===== config.mk =====
export PLATFORM = ihp-sg13g2
export DESIGN_NAME = binary_stream_packer
export DESIGN_NICKNAME = d
export VERILOG_FILES = /design/src/rtl/binary_stream_packer.sv
export SDC_FILE = /design/constraint.sdc
export NUM_CORES = 1
export LEC_CHECK = 0
export CAP_MARGIN = 10
export CORE_ASPECT_RATIO = 1.1
export CORE_MARGIN = 20
export CORE_UTILIZATION = 50
export DETAILED_ROUTE_END_ITERATION = 7
export DONT_BUFFER_PORTS = 1
export PLACE_DENSITY = 0.7
export SETUP_SLACK_MARGIN = 0.5
export SLEW_MARGIN = 10
export SYNTH_ARGS = -nofsm -noshare
export SYNTH_HDL_FRONTEND = slang
export SYNTH_SLANG_ARGS = --single-unit
export TNS_END_PERCENT = 5

===== constraint.sdc =====
create_clock -name iCLK -period 1.5 [get_ports iCLK]
set_clock_uncertainty 0.15 [all_clocks]
set_input_delay 0.45 -clock iCLK [delete_from_list [all_inputs] [get_ports iCLK]]
set_output_delay 0.45 -clock iCLK [all_outputs]
set_load 0.01 [all_outputs]

===== src/rtl/binary_stream_packer.sv =====
// ---------------------------------------------------------------------------
// binary_stream_packer
//
// Receiving end of the binary skin-mask stream. Tracks frame/line position of
// the 1-bit-per-pixel stream, packs pixels into 16-bit words (first pixel in
// bit 0) and hands them to the frame-buffer writer through a small show-ahead
// FIFO with a valid/ready handshake. The upstream stream cannot be stalled, so
// a word completed while the FIFO is full (and not popping) is dropped and a
// sticky overflow flag is raised.
//
// Optional feature macro: BIN_PACK_FG_COUNT_EN
//   defined   : foreground pixels of each completed frame are counted and
//               presented on oFG_Count.
//   undefined : no counter, oFG_Count is tied to 0.
//
// Parameters
//   LINE_W     pixels per line (multiple of 16)
//   FRAME_H    lines per frame
//   FIFO_DEPTH output FIFO entries (power of 2, >= 2)
//
// Ports
//   iCLK        clock
//   iRST        synchronous active-high reset
//   iBinary     pixel value (1 = skin / foreground)
//   iDVAL       iBinary valid this cycle
//   iFrame_En   capture enable (level)
//   oDATA       FIFO head: packed word
//   oSOF        FIFO head: first word of a frame
//   oEOL        FIFO head: last word of a line
//   oVALID      FIFO head is valid
//   iREADY      consumer accepts head (pop = oVALID & iREADY)
//   oFrame_Done one-cycle pulse when the last pixel of a frame was taken
//   oOverflow   sticky: a completed word was dropped
//   oFG_Count   foreground count of the last completed frame
// ---------------------------------------------------------------------------
module binary_stream_packer #(
  parameter int LINE_W     = 640,
  parameter int FRAME_H    = 480,
  parameter int FIFO_DEPTH = 4
) (
  input  logic        iCLK,
  input  logic        iRST,
  input  logic        iBinary,
  input  logic        iDVAL,
  input  logic        iFrame_En,
  output logic [15:0] oDATA,
  output logic        oSOF,
  output logic        oEOL,
  output logic        oVALID,
  input  logic        iREADY,
  output logic        oFrame_Done,
  output logic        oOverflow,
  output logic [19:0] oFG_Count
);

  localparam int XW = (LINE_W > 1) ? $clog2(LINE_W) : 1;
  localparam int YW = (FRAME_H > 1) ? $clog2(FRAME_H) : 1;
  localparam int AW = $clog2(FIFO_DEPTH);
  localparam int CW = AW + 1;

  localparam logic [XW-1:0] X_LAST  = XW'(LINE_W - 1);
  localparam logic [YW-1:0] Y_LAST  = YW'(FRAME_H - 1);
  localparam logic [XW-1:0] X_SOF   = XW'(15);
  localparam logic [CW-1:0] CNT_MAX = CW'(FIFO_DEPTH);

  typedef enum logic [1:0] {
    ST_IDLE,
    ST_CAPTURE,
    ST_WAIT_LOW
  } state_e;

  // -------------------------------------------------------------------------
  // Capture FSM, position counters and word assembly
  // -------------------------------------------------------------------------
  state_e          state_q, state_d;
  logic [3:0]      bit_idx_q, bit_idx_d;
  logic [XW-1:0]   x_q, x_d;
  logic [YW-1:0]   y_q, y_d;
  logic [15:0]     shift_q, shift_d;
  logic            frame_done_q, frame_done_d;

  logic            push;
  logic [15:0]     push_word;
  logic            push_sof;
  logic            push_eol;

  // NOTE: every signal driven here gets a default first, so no path through
  // the case/if tree can leave one unassigned and infer a latch.
  always_comb begin
    state_d      = state_q;
    bit_idx_d    = bit_idx_q;
    x_d          = x_q;
    y_d          = y_q;
    shift_d      = shift_q;
    frame_done_d = 1'b0;
    push         = 1'b0;
    push_word    = '0;
    push_sof     = 1'b0;
    push_eol     = 1'b0;

    unique case (state_q)
      ST_IDLE: begin
        if (iFrame_En) begin
          state_d   = ST_CAPTURE;
          bit_idx_d = '0;
          x_d       = '0;
          y_d       = '0;
          shift_d   = '0;
        end
      end

      ST_CAPTURE: begin
        if (!iFrame_En) begin
          // Abort: partial word and position are discarded; queued words
          // still drain on their own.
          state_d   = ST_IDLE;
          bit_idx_d = '0;
          x_d       = '0;
          y_d       = '0;
          shift_d   = '0;
        end else if (iDVAL) begin
          shift_d[bit_idx_q] = iBinary;
          bit_idx_d          = bit_idx_q + 4'd1;

          if (bit_idx_q == 4'd15) begin
            // shift_d already holds the 16th pixel, so it is the whole word.
            push      = 1'b1;
            push_word = shift_d;
            push_sof  = (x_q == X_SOF) && (y_q == '0);
            push_eol  = (x_q == X_LAST);
          end

          if (x_q == X_LAST) begin
            x_d = '0;
            if (y_q == Y_LAST) begin
              y_d          = '0;
              state_d      = ST_WAIT_LOW;
              frame_done_d = 1'b1;
            end else begin
              y_d = y_q + 1'b1;
            end
          end else begin
            x_d = x_q + 1'b1;
          end
        end
      end

      ST_WAIT_LOW: begin
        // Hold here until the enable drops so one enable yields one frame.
        if (!iFrame_En) state_d = ST_IDLE;
      end

      default: state_d = ST_IDLE;
    endcase
  end

  // NOTE: sequential state uses non-blocking assignments only, so every
  // register samples the pre-edge value of every other register.
  always_ff @(posedge iCLK) begin
    if (iRST) begin
      state_q      <= ST_IDLE;
      bit_idx_q    <= '0;
      x_q          <= '0;
      y_q          <= '0;
      shift_q      <= '0;
      frame_done_q <= 1'b0;
    end else begin
      state_q      <= state_d;
      bit_idx_q    <= bit_idx_d;
      x_q          <= x_d;
      y_q          <= y_d;
      shift_q      <= shift_d;
      frame_done_q <= frame_done_d;
    end
  end

  assign oFrame_Done = frame_done_q;

  // -------------------------------------------------------------------------
  // Show-ahead FIFO: {eol, sof, data}
  // -------------------------------------------------------------------------
  logic [17:0]   mem_q [FIFO_DEPTH];
  logic [AW-1:0] wr_ptr_q, wr_ptr_d;
  logic [AW-1:0] rd_ptr_q, rd_ptr_d;
  logic [CW-1:0] count_q, count_d;
  logic          overflow_q, overflow_d;
  logic          full;
  logic          pop;
  logic          push_ok;
  logic [17:0]   head;

  assign full    = (count_q == CNT_MAX);
  assign pop     = oVALID && iREADY;
  // A pop in the same cycle frees the slot the push needs.
  assign push_ok = push && (!full || pop);

  always_comb begin
    wr_ptr_d   = wr_ptr_q;
    rd_ptr_d   = rd_ptr_q;
    count_d    = count_q;
    overflow_d = overflow_q;

    if (push_ok) wr_ptr_d = wr_ptr_q + 1'b1;
    if (pop)     rd_ptr_d = rd_ptr_q + 1'b1;

    unique case ({push_ok, pop})
      2'b10:   count_d = count_q + 1'b1;
      2'b01:   count_d = count_q - 1'b1;
      default: count_d = count_q;
    endcase

    // Dropped word: counters upstream keep advancing, only the flag records it.
    if (push && !push_ok) overflow_d = 1'b1;
  end

  always_ff @(posedge iCLK) begin
    if (iRST) begin
      wr_ptr_q   <= '0;
      rd_ptr_q   <= '0;
      count_q    <= '0;
      overflow_q <= 1'b0;
    end else begin
      wr_ptr_q   <= wr_ptr_d;
      rd_ptr_q   <= rd_ptr_d;
      count_q    <= count_d;
      overflow_q <= overflow_d;
    end
  end

  // NOTE: the storage array has no reset; pointers and count define which
  // entries are live, and the outputs are masked while the FIFO is empty.
  always_ff @(posedge iCLK) begin
    if (push_ok) mem_q[wr_ptr_q] <= {push_eol, push_sof, push_word};
  end

  assign head      = mem_q[rd_ptr_q];
  assign oVALID    = (count_q != '0);
  assign oDATA     = oVALID ? head[15:0] : 16'h0000;
  assign oSOF      = oVALID && head[16];
  assign oEOL      = oVALID && head[17];
  assign oOverflow = overflow_q;

  // -------------------------------------------------------------------------
  // Optional foreground pixel counter
  // -------------------------------------------------------------------------
`ifdef BIN_PACK_FG_COUNT_EN
  logic [19:0] fg_cnt_q, fg_cnt_d;
  logic [19:0] fg_out_q, fg_out_d;
  logic        fg_clr;
  logic        fg_inc;

  always_comb begin
    fg_clr   = ((state_q == ST_IDLE) && iFrame_En) ||
               ((state_q == ST_CAPTURE) && !iFrame_En);
    fg_inc   = (state_q == ST_CAPTURE) && iFrame_En && iDVAL && iBinary;
    fg_cnt_d = fg_cnt_q;
    fg_out_d = fg_out_q;

    if (fg_clr)      fg_cnt_d = '0;
    else if (fg_inc) fg_cnt_d = fg_cnt_q + 20'd1;

    // The final pixel of the frame is counted in the same edge it publishes.
    if (frame_done_d) fg_out_d = fg_cnt_d;
  end

  always_ff @(posedge iCLK) begin
    if (iRST) begin
      fg_cnt_q <= '0;
      fg_out_q <= '0;
    end else begin
      fg_cnt_q <= fg_cnt_d;
      fg_out_q <= fg_out_d;
    end
  end

  assign oFG_Count = fg_out_q;
`else
  assign oFG_Count = 20'd0;
`endif

endmodule

==> results of run 1 <==
## final timing paths
kind                                                 to  slack (ns)  cells after the start
worst min-delay path            shift_q[5]$_SDFFE_PP0P_       0.001                      1
worst max register to register    mem_q[2][6]$_DFFE_PP_           0                      8
worst max-delay path                           oDATA[8]       -0.21                      3
worst min register to register   mem_q[1][10]$_DFFE_PP_        0.13                      2
## power groups by stage
stage / Sequential (uW) / Clock, uW / Combinational (uW)
CTS: 4450 / 4430 / 143
detailed placement: 4490 / 0 / 120
finish: 4450 / 4390 / 166
floorplan: 4490 / 0 / 109
global placement: 4490 / 0 / 117
global route: 4450 / 4610 / 187
## final cells by class
type                    count  share of cell area
clock buffers              49              0.0980
clock inverters             5             0.00177
inverters                   8             0.00319
multi-input cells         439               0.316
flip-flops and latches    123               0.394
tie cells                 143              0.0676
repair buffers            103               0.119
## registers in the layout, summed over array words and instances (netlist names), named ones only
register / count
shift_q: 15
bit_idx_q: 4
y_q: 9
oOverflow: 1
wr_ptr_q: 2
count_q: 3
oFrame_Done: 1
mem_q: 72
rd_ptr_q: 2
state_q: 2
x_q: 10
## through the flow
| step | cell area (um2) | total power [uW] | TNS, ns | util | setup slack, ns |
|---|---|---|---|---|---|
| floorplan | 12400 | 4590 | -5.81 | - | -0.0768 |
| global placement | 12700 | 4600 | -6.57 | 0.571 | -0.158 |
| detailed placement | 12700 | 4610 | -9.64 | 0.571 | -0.189 |
| CTS | 15100 | 9030 | -4.02 | 0.681 | -0.248 |
| global route | 15400 | 9250 | -8.40 | 0.690 | -0.297 |
| finish | 15400 | 9010 | -3.32 | 0.690 | -0.206 |
## layer usage
metal | share of wire | track usage | vias up | routed length (um)
Metal5 | 0 | 0 | - | 0
Metal4 | 0.036 | 0.000498 | 0 | 769
Metal3 | 0.39 | 0.115 | 133 | 8360
Metal2 | 0.57 | 0.217 | 2272 | 12200
Metal1 | - | - | 2628 | -
## cells in the final DEF (no fill, tap or decap), types with 20 or more instances in the layout
cell	count
buf_8	60
buf_1	32
nand2_2	44
tielo	20
dfrbpq_1	107
nor2_1	29
nand2_1	71
o21ai_1	104
and2_2	20
buf_2	20
tiehi	123
buf_16	30
## worst max-delay path, cell delays in order, from the launching register on
cell and delay, ns:
dfrbpq_2 0.26, buf_1 0.12, mux4_1 0.24, and2_2 0.11
## what timing repair did
action                                  in CTS  in global routing
resized for setup                          132                 45
hold buffers                                 1                  1
setup buffers                                1                  1
endpoints found under the setup margin     144                143
endpoints found under the hold margin        6                 12
pin swaps                                   91                 88
## cell families after synthesis
family,Yosys count
AO/OA/AOI/OAI,142
multiplexers,19
XOR/XNOR,15
buffers and inverters,76
other,2
AND/OR/NAND/NOR,263
flip-flops,123
==> flow_metrics.tcl, run 1 <==
set metrics [dict create \
    status "finished with violations" \
    violations "max-fanout violations, negative setup slack" \
    synth_most_common_cell "dfrbpq_1" \
    synth-seq-cells 123 \
    worstSkewPairLatency_ns 0.37 \
    max_cap_violations 0 \
    synth_top_area_share 0.529 \
    viasPerCell 5.79 \
    synth_area_um2 11400 \
    synthCells 640 \
    ios 47 \
    ir_drop_mv 7.37 \
    cts_tree "built" \
    p_comb_frac 0.018 \
    start_util 0.512 \
    die-height_um 198 \
    drv_fanout 2 \
    hold_path_class "in -> reg" \
    regArea_um2 6050 \
    synthTopCellsByCount "123 x dfrbpq_1, 104 x o21ai_1, 100 x nand2_1" \
    seqPwrFrac 0.494 \
    dp_hpwl_um 14600 \
    antenna_left 0 \
    crit_path_end_kind "output pin" \
    synth_ff_type "dfrbpq_1" \
    clock-sinks 123 \
    num_antenna_cells 0 \
    pwr-share-clk 0.487 \
    drtIter0Drc 231 \
    worst_slew_pin_slew_ns 0.295 \
    dp_cells 812 \
    synth.mux.area_fraction 0.0618 \
    fin_crit_ns 1.71 \
    yosysSeqAreaShare 0.529 \
    grt_pass1_wl_um 33700 \
    synth_warnings 1 \
    rsz0062_at_grt "yes" \
    finalHoldViolations 0 \
    slew_viol_final 0 \
    syn_avg_cell_area_um2 17.8 \
    slew_headroom 0.883 \
    gr-total-overflow 0 \
    antenna_found_initial 0 \
    power.switching_uw 1350 \
    synth_compound_area_frac 0.116 \
    tap_cells 0 \
    arrival_ns 1.11 \
    worstPathMaxFanout 4 \
    clk_pin_slew_ns 0.02 \
    die_w_um 184 \
    fin_cells 870 \
    powerDensity_nw_per_um2 587 \
    grt_pass1_vias 5107 \
    dieArea_um2 36500 \
    synth-xor-area-share 0.0191 \
    fin_hold_ws_ns 0.00135 \
    htree_levels 5 \
    yosys-top-cells-area "dfrbpq_1 53%, o21ai_1 8.3%, nand2_1 6.4%, mux4_1 6.0%, buf_8 3.3%" \
    wl_per_cell_um 24.5 \
    setup_ws_ns -0.206 \
    cts_buffers 49 \
    first_pass_iters 4 \
    place_congestion 0.495 \
    via_count 5033 \
    maxClockFrequency_ghz 0.586 \
    criticalPathCategory "reg -> out" \
    drc_errors 0 \
    area_growth_pct 34.8 \
    core_area_um2 22200 \
    ctsLongestPathBuffers 3 \
    p_leak_uw 0.559 \
    synth_comb_area_leader "simple AND/OR/NAND/NOR gates" \
    internal_power_uw 7670 \
    required_ns 0.90 \
    ys_types 35 \
    holdCritStartpoint "iRST" \
    synth_area_leader_cell "dfrbpq_1" \
    routed_wl_um 21400 \
    rows 41 \
    fin_crit_sh 1.14 \
    grt_max_degree 35 \
    multi_input_area_um2 4850 \
    swShare 0.149 \
    fillers 988 \
    final_nets 873 \
    drive_gt1_frac 0.276 \
    synth-simple-area-share 0.199 \
    cts_root_buf "buf_8" \
    grt.total_usage 0.0801 \
    setup_violations 19 \
    start_kind "flop" \
    reg2reg_from "state_q[1]$_SDFFE_PP0P_" \
    portBuffers 0 \
]
Power figures use the tool's default switching activity.
==> run 2: changes to the inputs <==
--- a/config.mk
+++ b/config.mk
@@ -5,6 +5,7 @@
 export SDC_FILE = /design/constraint.sdc
 export NUM_CORES = 1
 export LEC_CHECK = 0
+export ABC_AREA = 1
 export CAP_MARGIN = 10
 export CORE_ASPECT_RATIO = 1.1
 export CORE_MARGIN = 20
==> run 2 against run 1 <==
The flow still finishes with violations (max-fanout violations, negative setup slack); final cell count rose by 17%; maximum frequency is 1.7% higher; worst setup slack improved by 0.028 ns; combinational power grew to 11 times the previous value; global-route usage rose by 0.76 points; via count up 13%; sequential power rose by 4%; core utilization increased by 0.77 points; total power up 21%; critical path type unchanged; critical endpoint is now oDATA[1]; highest routed layer is now Metal5.
==> flow_metrics.tcl, run 2 <==
set metrics [dict create \
    antenna_found_initial 0 \
    holdCritStartpoint "iRST" \
    hold_path_class "in -> reg" \
    fin_crit_sh 1.12 \
    fin_cells 1018 \
    setup_tns_ns -2.67 \
    place_ws_ns -0.173 \
    synthCells 781 \
    swShare 0.216 \
    ios 47 \
    drc_errors 0 \
    antenna_left 0 \
    drv_fanout 1 \
    core_area_um2 22500 \
    clk_pin_slew_ns 0.02 \
    hold_path_depth 3 \
    setup_ws_ns -0.178 \
    seqPwrFrac 0.425 \
    tap_cells 0 \
    rsz0062_at_grt "yes" \
    power.switching_uw 2360 \
    syn_avg_cell_area_um2 14.9 \
    slew_viol_final 0 \
    arrival_ns 1.08 \
    routed_wl_um 23600 \
    start_util 0.518 \
    yosysSeqAreaShare 0.518 \
    largest_registers "mem_q: 72 flops, shift_q: 15 flops, x_q: 10 flops" \
    via_count 5711 \
    worstPathMaxFanout 8 \
    max_cap_violations 0 \
    final_common_cell "nand2_1" \
    wl_per_cell_um 23.1 \
    r2r_setup_slack_ns 0.07 \
    die-height_um 200 \
    ctsLongestPathBuffers 3 \
    synth-simple-area-share 0.236 \
    rows 41 \
    area_growth_pct 34.7 \
    p_comb_frac 0.169 \
    synth-xor-area-share 0.00249 \
    synth_ff_type "dfrbpq_1" \
    dp_cells 954 \
    cts_buffers 49 \
    num_antenna_cells 0 \
    synth_top_area_share 0.518 \
    viasPerCell 5.61 \
    grt_pass1_vias 5825 \
    final_cell_mix "126 x nand2_1, 123 x tiehi, 109 x dfrbpq_1" \
    dieArea_um2 37100 \
    status "finished with violations" \
    crit_path_end_kind "output pin" \
    synth_area_leader_cell "dfrbpq_1" \
    synth.mux.area_fraction 0.0234 \
    final_nets 1021 \
    yosys-top-cells-area "dfrbpq_1 52%, nand2_1 11%, o21ai_1 8.0%, a21oi_1 5.5%, nand2b_1 3.0%" \
    die_w_um 185 \
    worstSkewPairLatency_ns 0.36 \
    cts_tree "built" \
    violations "max-fanout violations, negative setup slack" \
    p_total_uw 10900 \
    finalHoldViolations 0 \
    hold_end "x_q[6]$_SDFFE_PP0P_" \
    drtIter0Drc 357 \
    fin_hold_ws_ns 0.0946 \
    grt_max_degree 19 \
    portBuffers 0 \
    synth_compound_area_frac 0.136 \
    synth_comb_area_leader "simple AND/OR/NAND/NOR gates" \
    r2r.worst_path.cells 8 \
    synthTopCellsByCount "171 x nand2_1, 123 x dfrbpq_1, 102 x o21ai_1" \
    r2r_end "mem_q[3][9]$_DFFE_PP_" \
    dp_hpwl_um 16300 \
    p_leak_uw 0.546 \
    worst_slew_pin_slew_ns 0.289 \
    pwr-share-clk 0.406 \
    reg2reg_from "bit_idx_q[0]$_SDFFE_PP0P_" \
    start_kind "flop" \
    required_ns 0.90 \
    ys_types 31 \
    grt.total_usage 0.0877 \
    place_congestion 0.480 \
    fin_crit_ns 1.68 \
    gr-total-overflow 0 \
    drive_gt1_frac 0.268 \
    internal_power_uw 8530 \
    largest_reg_flops 72 \
    maxClockFrequency_ghz 0.596 \
    criticalPathCategory "reg -> out" \
    htree_levels 5 \
    cts_root_buf "buf_8" \
    ir_drop_mv 13.3 \
    synth_most_common_cell "nand2_1" \
    slew_headroom 0.885 \
    synth_area_um2 11600 \
    grt_pass1_wl_um 37400 \
    clock-sinks 123 \
    setup_violations 18 \
    first_pass_iters 5 \
    top_register "mem_q" \
    synth-seq-cells 123 \
    synth_warnings 1 \
    powerDensity_nw_per_um2 694 \
]
-- run 2: cell count changes in the layout (fill, tap and decap cells not counted), moves of 12 or more --
cell / change
nand2b_1: +32
and2_2: -19
inv_1: +41
xor2_1: -12
a22oi_1: -15
a21oi_2: +36
mux4_1: -18
nand2_1: +55
nor3_2: +12
buf_4: +16
mux2_1: +14
nand3_1: +25
a21oi_1: +14
-- run 2: final cells by class --
cell class / instances / area [um2]
inverters: 58 / 367
clock inverters: 5 / 27.2
multi-input cells: 534 / 5220
clock buffers: 49 / 1500
repair buffers: 106 / 1480
tie cells: 143 / 1040
fillers: 989 / 6780
flip-flops and latches: 123 / 6050
-- run 2: worst max-delay path by stage --
stage / startpoint / to / cells after the start
3_3_place_gp: iFrame_En / mem_q[3][2]$_DFFE_PP_ / 8
6_report: flop / oDATA[1] / 6
3_5_place_dp: iFrame_En / mem_q[3][0]$_DFFE_PP_ / 8
2_1_floorplan: iFrame_En / mem_q[1][15]$_DFFE_PP_ / 8
4_1_cts: flop / oDATA[15] / 6
5_1_grt: flop / oDATA[10] / 6
-- run 2: cell families after synthesis --
| logic type | after synthesis |
|---|---|
| buf+inv | 122 |
| other cells | 2 |
| mux | 15 |
| xor+xnor | 2 |
| compound gates | 174 |
| flops | 123 |
| simple gates | 343 |
-- run 2: power by group through the flow --
stage	combinational, uW	sequential, uW	clock, uW
floorplan	814	4620	0
global placement	1200	4640	0
detailed placement	1220	4650	0
CTS	1740	4630	4450
global route	1990	4630	4640
finish	1840	4630	4420
-- run 2: metal layers --
metal	share of wire	track usage	wire, um
Metal4	0.042	0.00134	999
Metal2	0.56	0.241	13300
Metal3	0.39	0.122	9220
Metal5	0.0018	0	42
-- run 2: what timing repair did --
item | in CTS | in global routing
endpoints found under the setup margin | 144 | 144
pin swaps | 144 | 38
setup buffers | 1 | 0
endpoints found under the hold margin | 19 | 1
gates cloned | 0 | 0
gates resized for setup | 185 | 21
hold buffers | 5 | 1
-- run 2: stage by stage --
step / utilization / area, um2
floorplan: - / 12700
global placement: 0.579 / 13000
detailed placement: 0.579 / 13000
CTS: 0.691 / 15500
global route: 0.698 / 15700
finish: 0.698 / 15700
-- run 2: worst max-delay path, stage by stage (launching register included) --
cell	delay, ns
dfrbpq_2	0.22
inv_4	0.06
buf_4	0.10
buf_8	0.08
a21oi_1	0.07
o21ai_1	0.08
a21oi_2	0.10
==> run 3: changes to the inputs <==
--- a/config.mk
+++ b/config.mk
@@ -9,10 +9,9 @@
 export CAP_MARGIN = 10
 export CORE_ASPECT_RATIO = 1.1
 export CORE_MARGIN = 20
-export CORE_UTILIZATION = 50
+export CORE_UTILIZATION = 45
 export DETAILED_ROUTE_END_ITERATION = 7
 export DONT_BUFFER_PORTS = 1
-export PLACE_DENSITY = 0.7
 export SETUP_SLACK_MARGIN = 0.5
 export SLEW_MARGIN = 10
 export SYNTH_ARGS = -nofsm -noshare
==> run 3 against run 2 <==
Combinational power is essentially flat; wire length decreased by 1.8%; the flow still finishes with violations (max-fanout violations, negative setup slack); total power about the same; die area grew 8.8%; critical path depth stayed put.
==> flow_metrics.tcl, run 3 (synthesis results as in run 2) <==
set metrics [dict create \
    status "finished with violations" \
    violations "max-fanout violations, negative setup slack" \
    hold_path_class "in -> reg" \
    powerDensity_nw_per_um2 684 \
    drtIter0Drc 267 \
    area_growth_pct 36.8 \
    reg2reg_from "bit_idx_q[2]$_SDFFE_PP0P_" \
    antenna_left 0 \
    crit_path_end_kind "output pin" \
    slew_viol_final 0 \
    dieArea_um2 40300 \
    final_nets 1035 \
    die-height_um 209 \
    maxClockFrequency_ghz 0.602 \
    worstPathMaxFanout 7 \
    fin_hold_ws_ns 0.0895 \
    place_congestion 0.476 \
    ctsLongestPathBuffers 3 \
    p_leak_uw 0.668 \
    finalHoldViolations 0 \
    gr-total-overflow 0 \
    antenna_found_initial 0 \
    grt.total_usage 0.0788 \
    setup_tns_ns -2.54 \
    ios 47 \
    worstSkewPairLatency_ns 0.37 \
    start_kind "flop" \
    fillers 1268 \
    first_pass_iters 4 \
    cts_root_buf "buf_8" \
    fin_cells 1032 \
    holdCritStartpoint "iRST" \
    rsz0062_at_grt "yes" \
    slew_headroom 0.878 \
    final_cell_mix "123 x tiehi, 116 x nand2_1, 113 x dfrbpq_1" \
    num_antenna_cells 0 \
    wl_per_cell_um 22.4 \
    top_register "mem_q" \
    routed_wl_um 23100 \
    worst_slew_pin_slew_ns 0.305 \
    final_common_cell "tiehi" \
    largest_registers "mem_q: 72 flops, shift_q: 15 flops, x_q: 10 flops" \
    rows 43 \
    tap_cells 0 \
    htree_levels 5 \
    cts_tree "built" \
    setup_violations 19 \
    max_cap_violations 0 \
    required_ns 0.90 \
    dp_cells 966 \
    grt_max_degree 20 \
    criticalPathCategory "reg -> out" \
    via_count 5541 \
    viasPerCell 5.37 \
    dp_hpwl_um 16000 \
    drc_errors 0 \
    clock-sinks 123 \
    start_util 0.468 \
    portBuffers 0 \
    grt_pass1_wl_um 36500 \
    arrival_ns 1.06 \
    fin_crit_sh 1.11 \
    cts_buffers 49 \
    core_area_um2 24900 \
    clk_pin_slew_ns 0.02 \
    place_area_um2 13200 \
    drive_gt1_frac 0.293 \
    grt_pass1_vias 5684 \
    stdcell_area_um2 15900 \
    fin_crit_ns 1.66 \
    largest_reg_flops 72 \
    ir_drop_mv 7.44 \
    drv_fanout 1 \
    setup_ws_ns -0.161 \
    die_w_um 193 \
]
[run 3: through the flow]
| step | util | power, uW | worst slack, ns |
|---|---|---|---|
| floorplan | - | 5430 | -0.00395 |
| global placement | 0.529 | 5850 | -0.0601 |
| detailed placement | 0.529 | 5850 | -0.0908 |
| CTS | 0.630 | 10800 | -0.206 |
| global route | 0.640 | 11300 | -0.268 |
| finish | 0.640 | 10900 | -0.161 |
[run 3: timing repair]
action | 4_1_cts | 5_1_grt
resized for setup | 198 | 35
pin swaps | 141 | 62
hold buffers | 3 | 3
hold endpoints to repair | 16 | 3
setup buffers | 3 | 1
setup endpoints to repair | 144 | 144
[run 3: area by class of cell]
class | count | area, um2 | area share
Multi-Input combinational cell | 534 | 5290 | 0.332
Timing Repair Buffer | 120 | 1650 | 0.104
Inverter | 58 | 368 | 0.0231
Tie cell | 143 | 1040 | 0.0652
Sequential cell | 123 | 6040 | 0.380
Clock buffer | 49 | 1500 | 0.0945
Clock inverter | 5 | 27.2 | 0.00171
[run 3: worst max-delay path, cell delays in order, from the launching register on]
cell	delay [ns]
dfrbpq_2	0.20
inv_4	0.05
buf_4	0.10
buf_2	0.09
a21oi_1	0.08
o21ai_1	0.07
a21oi_2	0.10
[run 3: path summary, 6_finish.rpt]
| kind | to | slack (ns) | depth (start not counted) |
|---|---|---|---|
| setup / recovery | oDATA[5] | -0.16 | 6 |
| hold / removal | x_q[1]$_SDFFE_PP0P_ | 0.09 | 3 |
| setup reg to reg | mem_q[0][15]$_DFFE_PP_ | 0.08 | 8 |
| hold reg to reg | y_q[3]$_SDFFE_PP0P_ | 0.13 | 2 |
[run 3: where the power goes]
group	switching (uW)	internal [uW]
clock network	1270	3160
registers	54.2	4570
logic	1030	800
[run 3: routing by layer]
metal   wire, um  vias up  GRT usage
Metal1         -     2988          -
Metal2     13000     2467      0.204
Metal3      9500       84      0.120
Metal4       572        2          0
Metal5        50        -          0
